--- src/rtl/riscv_hazard_scoreboard_pkg.sv ---
// Shared definitions for the hazard scoreboard.
//   REG_ADDR_W / NUM_REGS : architectural register file geometry
//   LOAD_CNT_W            : width of the outstanding-load counter
//   sb_state_e            : per-register tracking state
//   reg_onehot()          : register index to one-hot decode
package riscv_hazard_scoreboard_pkg;

  localparam int REG_ADDR_W = 5;
  localparam int NUM_REGS   = 32;
  localparam int LOAD_CNT_W = 3;

  typedef enum logic [1:0] {
    SB_FREE      = 2'd0,
    SB_ALU_PEND  = 2'd1,
    SB_LOAD_PEND = 2'd2
  } sb_state_e;

  function automatic logic [NUM_REGS-1:0] reg_onehot(input logic [REG_ADDR_W-1:0] r);
    logic [NUM_REGS-1:0] oh;
    oh    = '0;
    oh[r] = 1'b1;
    return oh;
  endfunction

endpackage

--- src/rtl/riscv_hazard_scoreboard_entry.sv ---
// Tracking state for a single architectural register.
//   i_set_alu  : an ALU instruction writing this register issues
//   i_set_load : a load writing this register issues
//   i_clr      : the pending result completes this cycle (already qualified by the top)
//   i_flush    : pipeline flush; drops ALU work, loads keep draining
//   o_state    : current state (sb_state_e encoding)
//   o_busy     : state != FREE
//
// state        | meaning
// SB_FREE      | no in-flight writer, value is architectural
// SB_ALU_PEND  | ALU result in flight, forwardable from WB
// SB_LOAD_PEND | load data outstanding from data memory
module riscv_hazard_scoreboard_entry
  import riscv_hazard_scoreboard_pkg::*;
(
  input  logic       clk,
  input  logic       reset_n,
  input  logic       i_set_alu,
  input  logic       i_set_load,
  input  logic       i_clr,
  input  logic       i_flush,
  output logic [1:0] o_state,
  output logic       o_busy
);

  sb_state_e r_state;
  sb_state_e w_state_nxt;

  always_ff @(posedge clk or negedge reset_n) begin
    if (!reset_n) r_state <= SB_FREE;
    else          r_state <= w_state_nxt;
  end

  // A new issue overrides a completion of the previous writer in the same cycle.
  always_comb begin
    w_state_nxt = r_state;
    if (i_set_load) begin
      w_state_nxt = SB_LOAD_PEND;
    end else if (i_set_alu) begin
      w_state_nxt = SB_ALU_PEND;
    end else begin
      case (r_state)
        SB_ALU_PEND:  if (i_clr || i_flush) w_state_nxt = SB_FREE;
        SB_LOAD_PEND: if (i_clr)            w_state_nxt = SB_FREE;
        default:                            w_state_nxt = SB_FREE;
      endcase
    end
  end

  always_comb begin
    o_state = r_state;
    o_busy  = (r_state != SB_FREE);
  end

endmodule

--- src/rtl/riscv_hazard_scoreboard.sv ---
// Issue-side hazard scoreboard. Tracks every in-flight destination register
// from decode to writeback and stalls decode on load-use, WAW (and, without
// forwarding, RAW on ALU results) and on the outstanding-load limit.
//   clk, reset_n                 : clock, async active-low reset
//   id_*                         : instruction currently in ID
//   flush                        : squash ALU-pending work and the ID instruction
//   WB_RegWrite / WB_rd          : ALU writeback completion
//   mem_rvalid / mem_rd          : load data completion
//   id_stall / id_issue          : combinational decode control
//   busy_vec                     : per-register pending flags (bit 0 always 0)
//   loads_out                    : outstanding load count
//   err_spurious                 : sticky, a completion hit a FREE register
// MAX_LOADS must lie in 1..7 to fit loads_out.
module riscv_hazard_scoreboard
  import riscv_hazard_scoreboard_pkg::*;
#(
  parameter int MAX_LOADS = 4,
  parameter bit FWD_EN    = 1'b1
) (
  input  logic                  clk,
  input  logic                  reset_n,
  input  logic                  id_valid,
  input  logic [REG_ADDR_W-1:0] id_rs1,
  input  logic [REG_ADDR_W-1:0] id_rs2,
  input  logic                  id_use_rs1,
  input  logic                  id_use_rs2,
  input  logic                  id_RegWrite,
  input  logic [REG_ADDR_W-1:0] id_rd,
  input  logic                  id_is_load,
  input  logic                  flush,
  input  logic                  WB_RegWrite,
  input  logic [REG_ADDR_W-1:0] WB_rd,
  input  logic                  mem_rvalid,
  input  logic [REG_ADDR_W-1:0] mem_rd,
  output logic                  id_stall,
  output logic                  id_issue,
  output logic [NUM_REGS-1:0]   busy_vec,
  output logic [LOAD_CNT_W-1:0] loads_out,
  output logic                  err_spurious
);

  localparam logic [LOAD_CNT_W-1:0] MAX_CNT = LOAD_CNT_W'(MAX_LOADS);

  logic [NUM_REGS-1:0][1:0] w_state;
  logic [NUM_REGS-1:0]      w_busy;
  logic [NUM_REGS-1:0]      w_is_alu;
  logic [NUM_REGS-1:0]      w_is_load;
  logic [NUM_REGS-1:0]      w_wb_oh;
  logic [NUM_REGS-1:0]      w_mem_oh;
  logic [NUM_REGS-1:0]      w_wb_done;
  logic [NUM_REGS-1:0]      w_mem_done;
  logic [NUM_REGS-1:0]      w_cmpl;
  logic [NUM_REGS-1:0]      w_pend_alu;
  logic [NUM_REGS-1:0]      w_pend_load;
  logic [NUM_REGS-1:0]      w_rd_oh;
  logic [NUM_REGS-1:0]      w_set_alu;
  logic [NUM_REGS-1:0]      w_set_load;
  logic                     w_src_load;
  logic                     w_src_alu;
  logic                     w_waw;
  logic                     w_ld_full;
  logic                     w_issue_wr;
  logic                     w_ld_inc;
  logic                     w_ld_dec;
  logic                     w_dec_at_zero;
  logic                     w_spur;
  logic [LOAD_CNT_W-1:0]    r_loads_out;
  logic                     r_err;

  // x0 is never tracked.
  assign w_state[0] = SB_FREE;
  assign w_busy[0]  = 1'b0;

  generate
    for (genvar g = 1; g < NUM_REGS; g++) begin : g_entry
      riscv_hazard_scoreboard_entry u_entry (
        .clk        (clk),
        .reset_n    (reset_n),
        .i_set_alu  (w_set_alu[g]),
        .i_set_load (w_set_load[g]),
        .i_clr      (w_cmpl[g]),
        .i_flush    (flush),
        .o_state    (w_state[g]),
        .o_busy     (w_busy[g])
      );
    end
  endgenerate

  always_comb begin
    w_is_alu  = '0;
    w_is_load = '0;
    for (int r = 0; r < NUM_REGS; r++) begin
      w_is_alu[r]  = (w_state[r] == SB_ALU_PEND);
      w_is_load[r] = (w_state[r] == SB_LOAD_PEND);
    end
  end

  // A completion only counts when it matches the kind of work pending on
  // that register; x0 is never pending so it can never complete.
  assign w_wb_oh    = WB_RegWrite ? reg_onehot(WB_rd) : '0;
  assign w_mem_oh   = mem_rvalid ? reg_onehot(mem_rd) : '0;
  assign w_wb_done  = w_wb_oh & w_is_alu;
  assign w_mem_done = w_mem_oh & w_is_load;
  assign w_cmpl     = w_wb_done | w_mem_done;

  // Registers completing this cycle are bypassed by WB forwarding, so they
  // no longer block decode.
  assign w_pend_alu  = w_is_alu & ~w_cmpl;
  assign w_pend_load = w_is_load & ~w_cmpl;

  assign w_src_load = (id_use_rs1 & w_pend_load[id_rs1]) | (id_use_rs2 & w_pend_load[id_rs2]);
  assign w_src_alu  = (id_use_rs1 & w_pend_alu[id_rs1])  | (id_use_rs2 & w_pend_alu[id_rs2]);
  assign w_waw      = id_RegWrite & (w_pend_alu[id_rd] | w_pend_load[id_rd]);
  assign w_ld_full  = id_is_load & (r_loads_out == MAX_CNT) & ~mem_rvalid;

  assign id_stall = id_valid & (w_src_load | (~FWD_EN & w_src_alu) | w_waw | w_ld_full);
  assign id_issue = id_valid & ~id_stall & ~flush;

  assign w_issue_wr = id_issue & id_RegWrite & (id_rd != '0);
  assign w_rd_oh    = w_issue_wr ? reg_onehot(id_rd) : '0;
  assign w_set_load = id_is_load ? w_rd_oh : '0;
  assign w_set_alu  = id_is_load ? '0 : w_rd_oh;

  assign w_ld_inc      = w_issue_wr & id_is_load;
  assign w_ld_dec      = |w_mem_done;
  assign w_dec_at_zero = w_ld_dec & ~w_ld_inc & (r_loads_out == '0);

  assign w_spur = (WB_RegWrite & (WB_rd != '0) & ~w_busy[WB_rd])
                | (mem_rvalid & ~w_busy[mem_rd]);

  // The counter saturates at MAX_LOADS and never goes below 0; an
  // impossible decrement is reported through the sticky error flag.
  always_ff @(posedge clk or negedge reset_n) begin
    if (!reset_n) begin
      r_loads_out <= '0;
      r_err       <= 1'b0;
    end else begin
      if (w_ld_inc && !w_ld_dec) begin
        if (r_loads_out != MAX_CNT) r_loads_out <= r_loads_out + 1'b1;
      end else if (w_ld_dec && !w_ld_inc) begin
        if (r_loads_out != '0) r_loads_out <= r_loads_out - 1'b1;
      end
      if (w_spur || w_dec_at_zero) r_err <= 1'b1;
    end
  end

  assign busy_vec     = w_busy;
  assign loads_out    = r_loads_out;
  assign err_spurious = r_err;

endmodule

--- config.mk ---
export PLATFORM = asap7
export DESIGN_NAME = riscv_hazard_scoreboard
export DESIGN_NICKNAME = d
export VERILOG_FILES = /design/src/rtl/riscv_hazard_scoreboard_pkg.sv /design/src/rtl/riscv_hazard_scoreboard_entry.sv /design/src/rtl/riscv_hazard_scoreboard.sv
export SDC_FILE = /design/constraint.sdc
export NUM_CORES = 1
export LEC_CHECK = 0
export BUFFER_PORTS_ARGS = -buffer_cell BUFx2_ASAP7_75t_R
export CAP_MARGIN = 20
export CORE_MARGIN = 1.5
export CORE_UTILIZATION = 45
export CORNER = BC
export DETAILED_ROUTE_END_ITERATION = 7
export GPL_TIMING_DRIVEN = 0
export PLACE_DENSITY_LB_ADDON = 0.15
export SYNTH_ARGS = -nofsm -noshare
export SYNTH_HDL_FRONTEND = slang
export SYNTH_SLANG_ARGS = --single-unit
--- constraint.sdc ---
# times in ps, capacitances in fF
create_clock -name clk -period 470 [get_ports clk]
set_input_delay 94 -clock clk [delete_from_list [all_inputs] [get_ports clk]]
set_output_delay 94 -clock clk [all_outputs]
set_load 10 [all_outputs]
Word level (Yosys, flattened, before mapping)
Cells that the tools add are included.
Storage, ports and cells
  register bits after elaboration: 66
  input port bits: 35
  output and inout port bits: 38
Cells by class
  $add $sub $neg: 2
  $lt $le $gt $ge: 8
  equal/unequal tests: 127
  multiplexer cells: 182
  bitwise logic cells: 33
  reductions and logical operators: 109
Operators with widths (count)
  2-bit 2-to-1 mux: 124
  32-bit 2-to-1 mux: 5
  32-bit bitwise AND: 4
  2-bit case mux with 2 select lines: 31
  4-bit inequality test, second input constant: 29
  4-bit by 3-bit inequality test with 1-bit output, second input constant: 27
  2-bit nonzero test: 33
  2-bit by 1-bit == test with 1-bit output, second input constant: 31
  2-bit == test, second input constant: 31
  2-bit AND reduction: 31
  1-bit logical OR: 32
  32-bit NOT: 1
  32-bit bitwise OR: 1
  32-bit OR reduction: 1
  1-bit binary-select mux with 5-bit select: 6
  5-bit by 6-bit less-than comparator with 1-bit output, second input constant: 5
  4-bit by 1-bit inequality test with 1-bit output, second input constant: 6
  1-bit bitwise AND: 16
  1-bit demux with 5-bit select: 3
  5-bit by 1-bit greater-or-equal comparator with 1-bit output, second input constant: 3
  3-bit 2-to-1 mux: 4
  5-bit nonzero test: 2
  1-bit 2-to-1 mux: 9
  1-bit NOT: 6
  other kinds (11): 20

Depth between registers and ports, before layout
Gate-level depths: netlist (run 1).
  depth after elaboration: 26
  mapped depth: 14

Hierarchy
A second synthesis (run 1) with hierarchy kept.
Second synthesis, totals
  cell total of the unflattened synthesis: 1164
  area, all modules: 124.338 µm²
By module, submodules not included
  riscv_hazard_scoreboard: times used 1, cells an instance 792, area an instance 76.428 µm², sequential area each 1.516 µm²
  riscv_hazard_scoreboard_entry: times used 31, cells an instance 12, area an instance 1.545 µm², sequential area each 0.758 µm²

Least setup slack after synthesis (run 1)
OpenSTA, ideal clock, no wires.
  path kind: in2out
  start: input port id_rd[1]
  end: output port id_issue
  arrival: 329.4 ps
  data required time: 376.0 ps
  path slack: 46.6 ps
  cell stages on the path: 11
  buffers on the path: 2
  path through: BUFx3 INVx1 AND2x2 BUFx2 AO33x2 OAI21x1 OA31x2 AND4x1 OA21x2 OA211x2 AND3x1
Between the ends
  cells in the longest elaborated chain, start to end: 10
  elaborated cells between the ends (all ways): 12
Ends and longest elaborated chain
  from (decl): line riscv_hazard_scoreboard.sv:28  | input logic [REG_ADDR_W-1:0] id_rd,
  1-bit binary-select mux with 5-bit select: line riscv_hazard_scoreboard.sv:113  | assign w_waw = id_RegWrite & (w_pend_alu[id_rd] | w_pend_load[id_rd]);
  1-bit 2-to-1 mux (not written as such): line riscv_hazard_scoreboard.sv:113
  1-bit bitwise OR *: line riscv_hazard_scoreboard.sv:113
  1-bit bitwise AND *: line riscv_hazard_scoreboard.sv:113
  1-bit bitwise OR * (2 in series): line riscv_hazard_scoreboard.sv:116  | assign id_stall = id_valid & (w_src_load | (~FWD_EN & w_src_alu) | w_waw | w_ld_full);
  1-bit bitwise AND *: line riscv_hazard_scoreboard.sv:116
  1-bit NOT *: line riscv_hazard_scoreboard.sv:117  | assign id_issue = id_valid & ~id_stall & ~flush;
  1-bit bitwise AND * (2 in series): line riscv_hazard_scoreboard.sv:117
  to (decl): line riscv_hazard_scoreboard.sv:36  | output logic id_issue,
Every way passes the cells marked *; elsewhere a longest branch is shown, timed or not. The select of a mux whose other input is x is not followed.

Worst setup path in the final report (run 1)
  start: input port mem_rd[0]
  end: output port id_issue
Between the ends
  cells in the longest elaborated chain, start to end: 19
  elaborated cells between the ends (all ways): 30
Ends and longest elaborated chain
  from (decl): line riscv_hazard_scoreboard.sv:34  | input logic [REG_ADDR_W-1:0] mem_rd,
  5-bit by 6-bit less-than comparator with 1-bit output (not written as such) or 5-bit by 1-bit greater-or-equal comparator with 1-bit output (tied branches): line riscv_hazard_scoreboard_pkg.sv:21  | oh[r] = 1'b1;
  1-bit logical AND (not written as such): line riscv_hazard_scoreboard_pkg.sv:21
  1-bit 2-to-1 mux (not written as such): line riscv_hazard_scoreboard_pkg.sv:21
  1-bit demux with 5-bit select *: line riscv_hazard_scoreboard_pkg.sv:21
  32-bit 2-to-1 mux *: line riscv_hazard_scoreboard.sv:101  | assign w_mem_oh = mem_rvalid ? reg_onehot(mem_rd) : '0;
  32-bit bitwise AND *: line riscv_hazard_scoreboard.sv:103  | assign w_mem_done = w_mem_oh & w_is_load;
  32-bit bitwise OR *: line riscv_hazard_scoreboard.sv:104  | assign w_cmpl = w_wb_done | w_mem_done;
  32-bit NOT *: line riscv_hazard_scoreboard.sv:108, riscv_hazard_scoreboard.sv:109
  32-bit bitwise AND (on tied branches): line riscv_hazard_scoreboard.sv:109, riscv_hazard_scoreboard.sv:108
  1-bit binary-select mux with 5-bit select (on tied branches): line riscv_hazard_scoreboard.sv:111, riscv_hazard_scoreboard.sv:113
  1-bit 2-to-1 mux (on tied branches): line riscv_hazard_scoreboard.sv:111, riscv_hazard_scoreboard.sv:113
  1-bit bitwise AND or 1-bit bitwise OR (tied branches): line riscv_hazard_scoreboard.sv:111, riscv_hazard_scoreboard.sv:113
  1-bit bitwise OR or 1-bit bitwise AND (tied branches): line riscv_hazard_scoreboard.sv:111, riscv_hazard_scoreboard.sv:113
  1-bit bitwise OR * (2 in series): line riscv_hazard_scoreboard.sv:116
  1-bit bitwise AND *: line riscv_hazard_scoreboard.sv:116
  1-bit NOT *: line riscv_hazard_scoreboard.sv:117
  1-bit bitwise AND * (2 in series): line riscv_hazard_scoreboard.sv:117
Marks and branches as above.

==> impl_results.md, run 1 <==
- Outcome: completed
- Synth area leaders: DFFASRHQNx1 (24%), AND2x2 (6.2%), AO21x1 (5.9%)
- Seq/Total Area, Yosys: 0.2357
- WS Path Type: in -> out
- Clock sink total: 66
- DR WL/cell: 3.404 um
- Fin Setup TNS: 0 ps
- Hold slack final: 54.99 ps
- Placed insts: 1,160
- H-tree depth: 3
- GRT overflow: 0
- Maximum VDD drop: 2.367 mV
- Fin. max-slew vios: 0
- Ratio of cells with drive above 1 in the final layout: 0.3537
- CTS Buf Count: 9
- Final setup fails: 0
- Mapped Cells: 921
- Die ar.: 337.0 sq um
- Post-route setup slack: 5.359 ps
- DIE WIDTH: 18.36 um
- Worst Clk Skew: 4.461 ps
- Fin crit share: 0.9886
- Clock slew at reported path FFs: between 15 and 20 ps
- Worst skew pair latency: 50 ps
- Top cell type by total area after synthesis: DFFASRHQNx1
- Reg2reg path depth: 12
- Period minus WS final: 464.6 ps
- Post-route ant nets: 0
- Area Growth Syn to Fin: 11.97%
- Commonest non-fill, non-tap cell in the layout: BUFx2
- WHS Path Cells: 2
- Via count: 10,600
- Worst setup SP type: input pin
- CP Capture Type: output pin
- Hold_buf cts: 0
- Vias in the first global route: approximately 8,800
- Crit path max fanout: 10
- Final std cells w/o fill: 1,175
- Root buf cell: BUFx4
- Overall power: 0.0005614 W
- Post-synthesis cell type count: 44
- Clock Tree Buf Depth: 2
- CP arrival: ~370 ps
- Most used DFF post-synth: DFFASRHQNx1
- Leakage: 68.68 nW
- Pre-CTS WS: 6.301 ps
- Worst slew pin tran: 135.0 ps
- Routed Wire Length: 4000 um
- Yosys warns: 1
- Port-buffer cells: slightly above 60
- Cell area after synthesis: 106.1 sq um
- Initial Util: 0.4577
- RePlAce Congestion: 0.6867
- Cell Pwr Density: approximately 4700 mW/mm^2
- MaxCap Viol Count: 0
- Asr flop ratio synth: 1.000
- Largest net degree at the start of global routing: 67
- Nets: 1,095
- Antenna diodes: 0
- Pre-antenna DRT Iters: 4
- Slew headroom: 0.5782
- Commonest non-fill, non-tap cells in the layout: BUFx2 (134), INVx1 (101), AND2x2 (75)
- DP HPWL: 3051 um
- CTS tree: done
- # DRC: 0
- Global-route wire length before repair: 5569 um
- Die height: 18.36 um
- Starting DRC count in detailed routing: 347
- Vias/cell: 9.020
- RSZ-0062 raised after global routing: false
- #FFs+latches synth: 66
- Final Hold Viols: 0
- Hold Crit Class: reg -> reg
- Yosys top cell area share: 0.2357
- Io pins: 73
- Cell Rows: 56
- Core area: between 200 and 250 sq um
- GRT Overall Usage: 0.1366
- Syn_area_per_cell: ~0.12 sq um
- F_max: between 2 and 2.5 GHz
- CP required: 376 ps
[per-layer routing]
layer  routed length (um)  track usage  share of wire
M2                   1329       0.3164           0.33
M3                   1804       0.2611           0.45
M4                    691      0.05199           0.17
M5                    173      0.03904          0.043
M6                      1            0        0.00025
M7                      0            0              0
[sequential cells by signal, indices dropped and copies added (netlist names)]
register and count:
err_spurious 1, loads_out 3, g_entry.u_entry.o_state 62
[final cells by class]
class                   count  area (sq um)
inverters                 109         4.913
clock inverters             1       0.08748
fillers                  1402         113.0
repair buffers             63         4.841
well taps                 112         3.266
clock buffers              13         1.633
plain buffers              86         6.896
tie cells                  67         2.931
flip-flops and latches     66         25.02
multi-input cells         658         69.26
[cells in the mapped netlist (8+ instances only)]
master       number
DFFASRHQNx1      66
AO221x1          12
AOI21x1           9
AOI211x1         26
BUFx3             8
AO21x1           72
AND5x1            8
AO32x2           11
OR5x1            20
OA21x2           30
OAI21x1          17
OR4x1            26
AND3x1           61
OR2x2            25
INVx1           103
NAND2x1          59
AND4x1           27
BUFx2            71
AND2x2           75
AO33x2           12
OA211x2          26
AO32x1           39
OR3x1            33
NOR2x1           31
[timing repair]
| item | in CTS | in global routing |
|---|---|---|
| endpoints found under the setup margin | 0 | 1 |
| resized for setup | 0 | 2 |
| setup buffers | 0 | 0 |
[logic make-up (layout without fill, tap and decap cells)]
kind of cell / after synthesis / in the layout / share of synthesized area
flops: 66 / 66 / 0.2357
buf+inv: 195 / 272 / 0.1110
simple gates: 378 / 378 / 0.3334
xor+xnor: 4 / 4 / 0.006044
other cells: 2 / 67 / 0.0008242
compound gates: 276 / 276 / 0.3130
[worst max-delay path, cell delays in order]
cell	delay, ps
BUFx2	19
INVx2	14
BUFx3	23
OR5x1	45
AO221x1	26
OA211x2	23
NAND2x1	10
AND4x1	23
OA21x2	19
OA211x2	23
AND3x1	18
BUFx2	26
[per-stage QoR]
stage	cell area, sq um	utilization
after floorplan	109.0	-
after detailed placement	116.8	0.5036
final	118.8	0.5125
after global routing	118.8	0.5125
after CTS	118.5	0.5110
after global placement	116.8	0.5036
[report_power, final]
group,leakage (nW),internal (W),switching (W)
clock network,1.40,0.0000876,0.0000809
logic,60.6,0.0000905,0.000160
registers,6.68,0.000134,0.00000855
total,68.7,0.000312,0.000249
[worst paths after layout]
path / startpoint / to / slack [ps]
worst max-delay path: mem_rd[0] / id_issue / 5
worst min-delay path: err_spurious$_DFFE_PN0P_ / err_spurious$_DFFE_PN0P_ / 55
worst max register to register: g_entry[5].u_entry.o_state[0]$_DFFE_PN0P_ / g_entry[3].u_entry.o_state[0]$_DFFE_PN0P_ / 147
max in group asynchronous: reset_n / g_entry[29].u_entry.o_state[0]$_DFFE_PN0P_ / 323
min in group asynchronous: reset_n / g_entry[17].u_entry.o_state[1]$_DFFE_PN0P_ / 68
worst min register to register: err_spurious$_DFFE_PN0P_ / err_spurious$_DFFE_PN0P_ / 55
(Power assumes the default switching activity.)
==> inputs of run 2 (changes only) <==
==> constraint.sdc (replaced) <==
# times in ps, capacitances in fF
create_clock -name clk -period 520 [get_ports clk]
set_input_delay 104 -clock clk [delete_from_list [all_inputs] [get_ports clk]]
set_output_delay 104 -clock clk [all_outputs]
set_load 10 [all_outputs]
==> impl_results.md, run 2 (synthesis gave the netlist of run 1 again) <==
- Max reg flops: 62
- Core Util, Final: 0.5124
- Worst slew pin tran: 130.7 ps
- Final setup fails: 0
- # DRC: 0
- Routed Wire Length: 3997 um
- RSZ-0062 raised after global routing: false
- Root buf cell: BUFx4
- Cell Rows: 56
- Io pins: between 70 and 80
- Placed insts: roughly 1,200
- Fin. max-slew vios: 0
- Worst skew pair latency: 50 ps
- Final std cells w/o fill: about 1,200
- Clock slew at reported path FFs: between 15 and 20 ps
- Commonest non-fill, non-tap cell in the layout: BUFx2
- Fin area: 118.8 sq um
- Fin Setup TNS: 0 ps
- Area Growth Syn to Fin: 11.94%
- DP HPWL: approximately 3100 um
- Initial Util: 0.4577
- Nets: 1,095
- Maximum VDD drop: 2.153 mV
- Fin crit share: 0.9401
- Vias/cell: 9.003
- WS Path Type: in -> out
- Via count: around 11,000
- Pre-antenna DRT Iters: 4
- Core area: 231.9 sq um
- Antenna diodes: 0
- Max incr delay on CP: 34 ps
- Critical Path Most Common Cell: BUFx2
- CP arrival: 385 ps
- Slew headroom: 0.5916
- Post-CTS Setup Repair Bufs: 0
- Commonest non-fill, non-tap cells in the layout: BUFx2 (134), INVx1 (103), AND2x2 (75)
- DIE WIDTH: 18.36 um
- CP startpoint: mem_rd[3]
- H-tree depth: 3
- GRT overflow: 0
- Sequence of cells on the critical path: BUFx2, INVx2, AND4x1, BUFx2, AOI211x1, AOI211x1, OA31x2, AND4x1, OA21x2, OA211x2, AND3x1, BUFx2
- Top cell family by delay on the critical path: compound AO/OA/AOI/OAI gates
- Die height: 18.36 um
- Vias in the first global route: 8,773
- Fill cells: 1,403
- M3 Wirelength: 1802 um
- Largest net degree at the start of global routing: 67
- DR WL/cell: 3.402 um
- Post-route ant nets: 0
- Leakage: between 60 and 70 nW
- CP Capture Type: output pin
- Global-route wire length before repair: 5569 um
- Routed length on M2: 1312 um
- Slowest CP cell: AOI211x1
- Outcome: completed
- CTS tree: done
- Final Hold Viols: 0
- Worst setup SP type: input pin
- F_max: 2.046 GHz
- Period minus WS final: 488.8 ps
- Hold slack final: 54.99 ps
- M4 WL post-DR: 692 um
- Ratio of cells with drive above 1 in the final layout: 0.3518
- CP required: around 420 ps
- Post-place instance area: 116.8 sq um
- Clock sink total: 66
- Hold Crit Class: reg -> reg
- Hold_buf cts: 0
- Worst hold path startpoint: err_spurious$_DFFE_PN0P_
- MaxCap Viol Count: 0
- Worst reg2reg startpoint: g_entry[5].u_entry.o_state[0]$_DFFE_PN0P_
- Port-buffer cells: between 60 and 70
- GRT Overall Usage: 0.1366
- CTS resizes: 0
- Starting DRC count in detailed routing: 335
- Crit path max fanout: 10
- Cell Pwr Density: 4268 mW/mm^2
- Worst Clk Skew: 4.354 ps
- CTS Buf Count: 9
- RePlAce Congestion: 0.6867
- Clock Tree Buf Depth: 2
- Buf/Inv on CP: 4
- Die ar.: 337.0 sq um
==> run 2: path summary, 6_finish.rpt <==
path                                                              endpoint  slack [ps]  cells after the start
worst max-delay path                                              id_issue          31                     12
worst min-delay path                              err_spurious$_DFFE_PN0P_          55                      2
worst max register to register   g_entry[3].u_entry.o_state[0]$_DFFE_PN0P_         198                     12
worst min register to register                    err_spurious$_DFFE_PN0P_          55                      2
max in group asynchronous       g_entry[24].u_entry.o_state[1]$_DFFE_PN0P_         365                      2
min in group asynchronous       g_entry[17].u_entry.o_state[1]$_DFFE_PN0P_          78                      1
==> run 2: per-stage QoR <==
| step | power, W | worst slack [ps] |
|---|---|---|
| global placement | 0.0003530 | 36.90 |
| floorplan | 0.0003058 | 76.58 |
| global route | 0.0005187 | 26.83 |
| finish | 0.0005071 | 31.16 |
| detailed placement | 0.0003534 | 36.30 |
| CTS | 0.0005022 | 36.42 |
==> run 2: cell type report <==
cell class / instances / area, sq um / share of cell area
multi-input cells: 658 / 69.26 / 0.5829
flip-flops and latches: 66 / 25.02 / 0.2106
plain buffers: 86 / 6.896 / 0.05804
inverters: 109 / 4.884 / 0.04111
repair buffers: 63 / 4.841 / 0.04074
well taps: 112 / 3.266 / 0.02749
tie cells: 67 / 2.931 / 0.02467
clock buffers: 13 / 1.633 / 0.01374
clock inverters: 1 / 0.08748 / 0.0007363
==> run 2: tightest hold or removal path, stage by stage, from the launching register on <==
cell and delay [ps]:
DFFASRHQNx1 39, INVx1 7, OR4x1 22
==> run 2: layer usage <==
metal	up-vias	track usage	part of all wire
M6	0	0	0.0023
M3	1193	0.2611	0.45
M4	171	0.05199	0.17
M7	-	0	0
M5	10	0.03904	0.046
M1	3582	-	-
M2	5623	0.3164	0.33
==> run 2: power breakdown <==
group | internal [W] | total (W) | switching (W)
sequential | 0.000121 | 0.000129 | 0.00000772
combinational | 0.0000818 | 0.000226 | 0.000144
clock | 0.0000792 | 0.000152 | 0.0000730
total | 0.000282 | 0.000507 | 0.000225
==> inputs of run 3 (changes only) <==
--- a/config.mk
+++ b/config.mk
@@ -12,7 +12,7 @@
 export CORNER = BC
 export DETAILED_ROUTE_END_ITERATION = 7
 export GPL_TIMING_DRIVEN = 0
-export PLACE_DENSITY_LB_ADDON = 0.15
+export PLACE_DENSITY = 0.68
 export SYNTH_ARGS = -nofsm -noshare
 export SYNTH_HDL_FRONTEND = slang
 export SYNTH_SLANG_ARGS = --single-unit
==> impl_results.md, run 3 (synthesis gave the netlist of run 1 again) <==
- Outcome: completed
- Crit path max fanout: 10
- Root buf cell: BUFx4
- Sequential share of power: 0.262
- DIE WIDTH: 18.36 um
- Share of total power in the clock network: 0.280
- Worst reg2reg startpoint: g_entry[5].u_entry.o_state[0]$_DFFE_PN0P_
- CTS tree: done
- CTS resizes: 0
- Area Growth Syn to Fin: 11.51%
- DR WL/cell: 3.263 um
- Slew headroom: 0.2350
- Final std cells w/o fill: 1,176
- Fin. max-slew vios: 0
- Hold Crit Class: reg -> reg
- Cell Pwr Density: 4147 mW/mm^2
- GRT Overall Usage: 0.1310
- Largest net degree at the start of global routing: 67
- Worst skew pair latency: about 51 ps
- Clock sink total: 66
- CTS Buf Count: 9
- Leakage: 68.11 nW
- Max reg flops: 62
- Period minus WS final: 487.4 ps
- Maximum VDD drop: 1.507 mV
- Global-route wire length before repair: 5386 um
- CP arrival: 383 ps
- Antenna diodes: 0
- RePlAce Congestion: 0.6843
- CP Capture Type: output pin
- Clock Tree Buf Depth: 2
- Post-CTS Setup Repair Bufs: 0
- Combinational share of power: 0.458
- Final Hold Viols: 0
- Cell Rows: 56
- H-tree depth: 3
- Worst slew pin tran: 244.8 ps
- Net switching power: 0.0002319 W
- Worst setup SP type: input pin
- CP required: slightly above 400 ps
- Via count: 10,600
- MaxCap Viol Count: 0
- RSZ-0062 raised after global routing: false
- Net Sw Frac: 0.4726
- Fin Setup TNS: 0 ps
- Hold_buf cts: 0
- DP HPWL: 2960 um
- Cell-internal power: 0.0002588 W
- Final setup fails: 0
- Nets: 1,094
- Routed Wire Length: 3837 um
- Commonest non-fill, non-tap cell in the layout: BUFx2
- Worst hold path startpoint: err_spurious$_DFFE_PN0P_
- Worst Clk Skew: between 4 and 5 ps
- Starting DRC count in detailed routing: 284
- Io pins: 73
- Clock slew at reported path FFs: between 15 and 20 ps
- Vias in the first global route: 8,608
- Placed insts: 1,160
- Pre-antenna DRT Iters: 4
- Initial Util: 0.4577
- Fin crit share: 0.9374
- Hold slack final: 55.75 ps
- Post-route ant nets: 0
- Port-buffer cells: 62
- CP startpoint: id_rd[0]
- Ratio of cells with drive above 1 in the final layout: 0.3524
- Die height: 18.36 um
- Commonest non-fill, non-tap cells in the layout: BUFx2 (133), INVx1 (103), AND2x2 (75)
- Core Util, Final: 0.5104
- Core area: 231.9 sq um
- # DRC: 0
- WS Path Type: in -> out
- GRT overflow: 0
- Die ar.: 337.0 sq um
- Vias/cell: 9.014
- F_max: 2.052 GHz
==> run 3: worst paths after layout <==
kind	end	slack, ps	cells after the start
min	err_spurious$_DFFE_PN0P_	56	2
max in group asynchronous	g_entry[31].u_entry.o_state[1]$_DFFE_PN0P_	371	1
max reg2reg	g_entry[23].u_entry.o_state[0]$_DFFE_PN0P_	196	12
min in group asynchronous	g_entry[1].u_entry.o_state[1]$_DFFE_PN0P_	94	1
max	id_issue	33	12
min reg2reg	err_spurious$_DFFE_PN0P_	56	2
==> run 3: layer usage <==
layer  vias to the layer above  wire (um)  GRT usage
M6                           0         12          0
M5                          16        137    0.03467
M7                           -          0          0
M1                        3582          -          -
M3                        1206       1748     0.2500
M4                         144        727    0.06115
M2                        5653       1210     0.2961
==> run 3: critical path, stage by stage <==
cell and delay, ps:
BUFx2 13, INVx1 26, AND2x2 31, BUFx2 27
AO33x2 35, OAI21x1 12, OA31x2 22, AND4x1 22
OA21x2 19, OA211x2 23, AND3x1 18, BUFx2 26
==> run 3: stage by stage <==
step	total power, W	setup WS (ps)	cell area [sq um]
floorplan	0.0003058	76.58	109.0
global placement	0.0003521	38.21	116.8
detailed placement	0.0003528	37.20	116.8
CTS	0.0004868	37.14	118.4
global route	0.0005032	26.18	118.4
finish	0.0004908	32.57	118.4
==> run 3: power by group through the flow <==
stage / Sequential, W / Combinational (W) / Clock, W
5_1_grt: 0.000129 / 0.000230 / 0.000144
6_report: 0.000129 / 0.000225 / 0.000137
2_1_floorplan: 0.000131 / 0.000174 / 0
3_3_place_gp: 0.000132 / 0.000220 / 0
3_5_place_dp: 0.000132 / 0.000221 / 0
4_1_cts: 0.000129 / 0.000221 / 0.000137
==> run 3: area by class of cell <==
| type | instances | area, sq um |
|---|---|---|
| Buffer | 86 | 6.896 |
| Clock buffer | 10 | 1.094 |
| Clock inverter | 6 | 0.4957 |
| Fill cell | 1343 | 113.5 |
| Inverter | 109 | 4.884 |
| Multi-Input combinational cell | 658 | 69.26 |
| Sequential cell | 66 | 25.02 |
| Tap cell | 112 | 3.266 |
| Tie cell | 67 | 2.931 |
| Timing Repair Buffer | 62 | 4.520 |
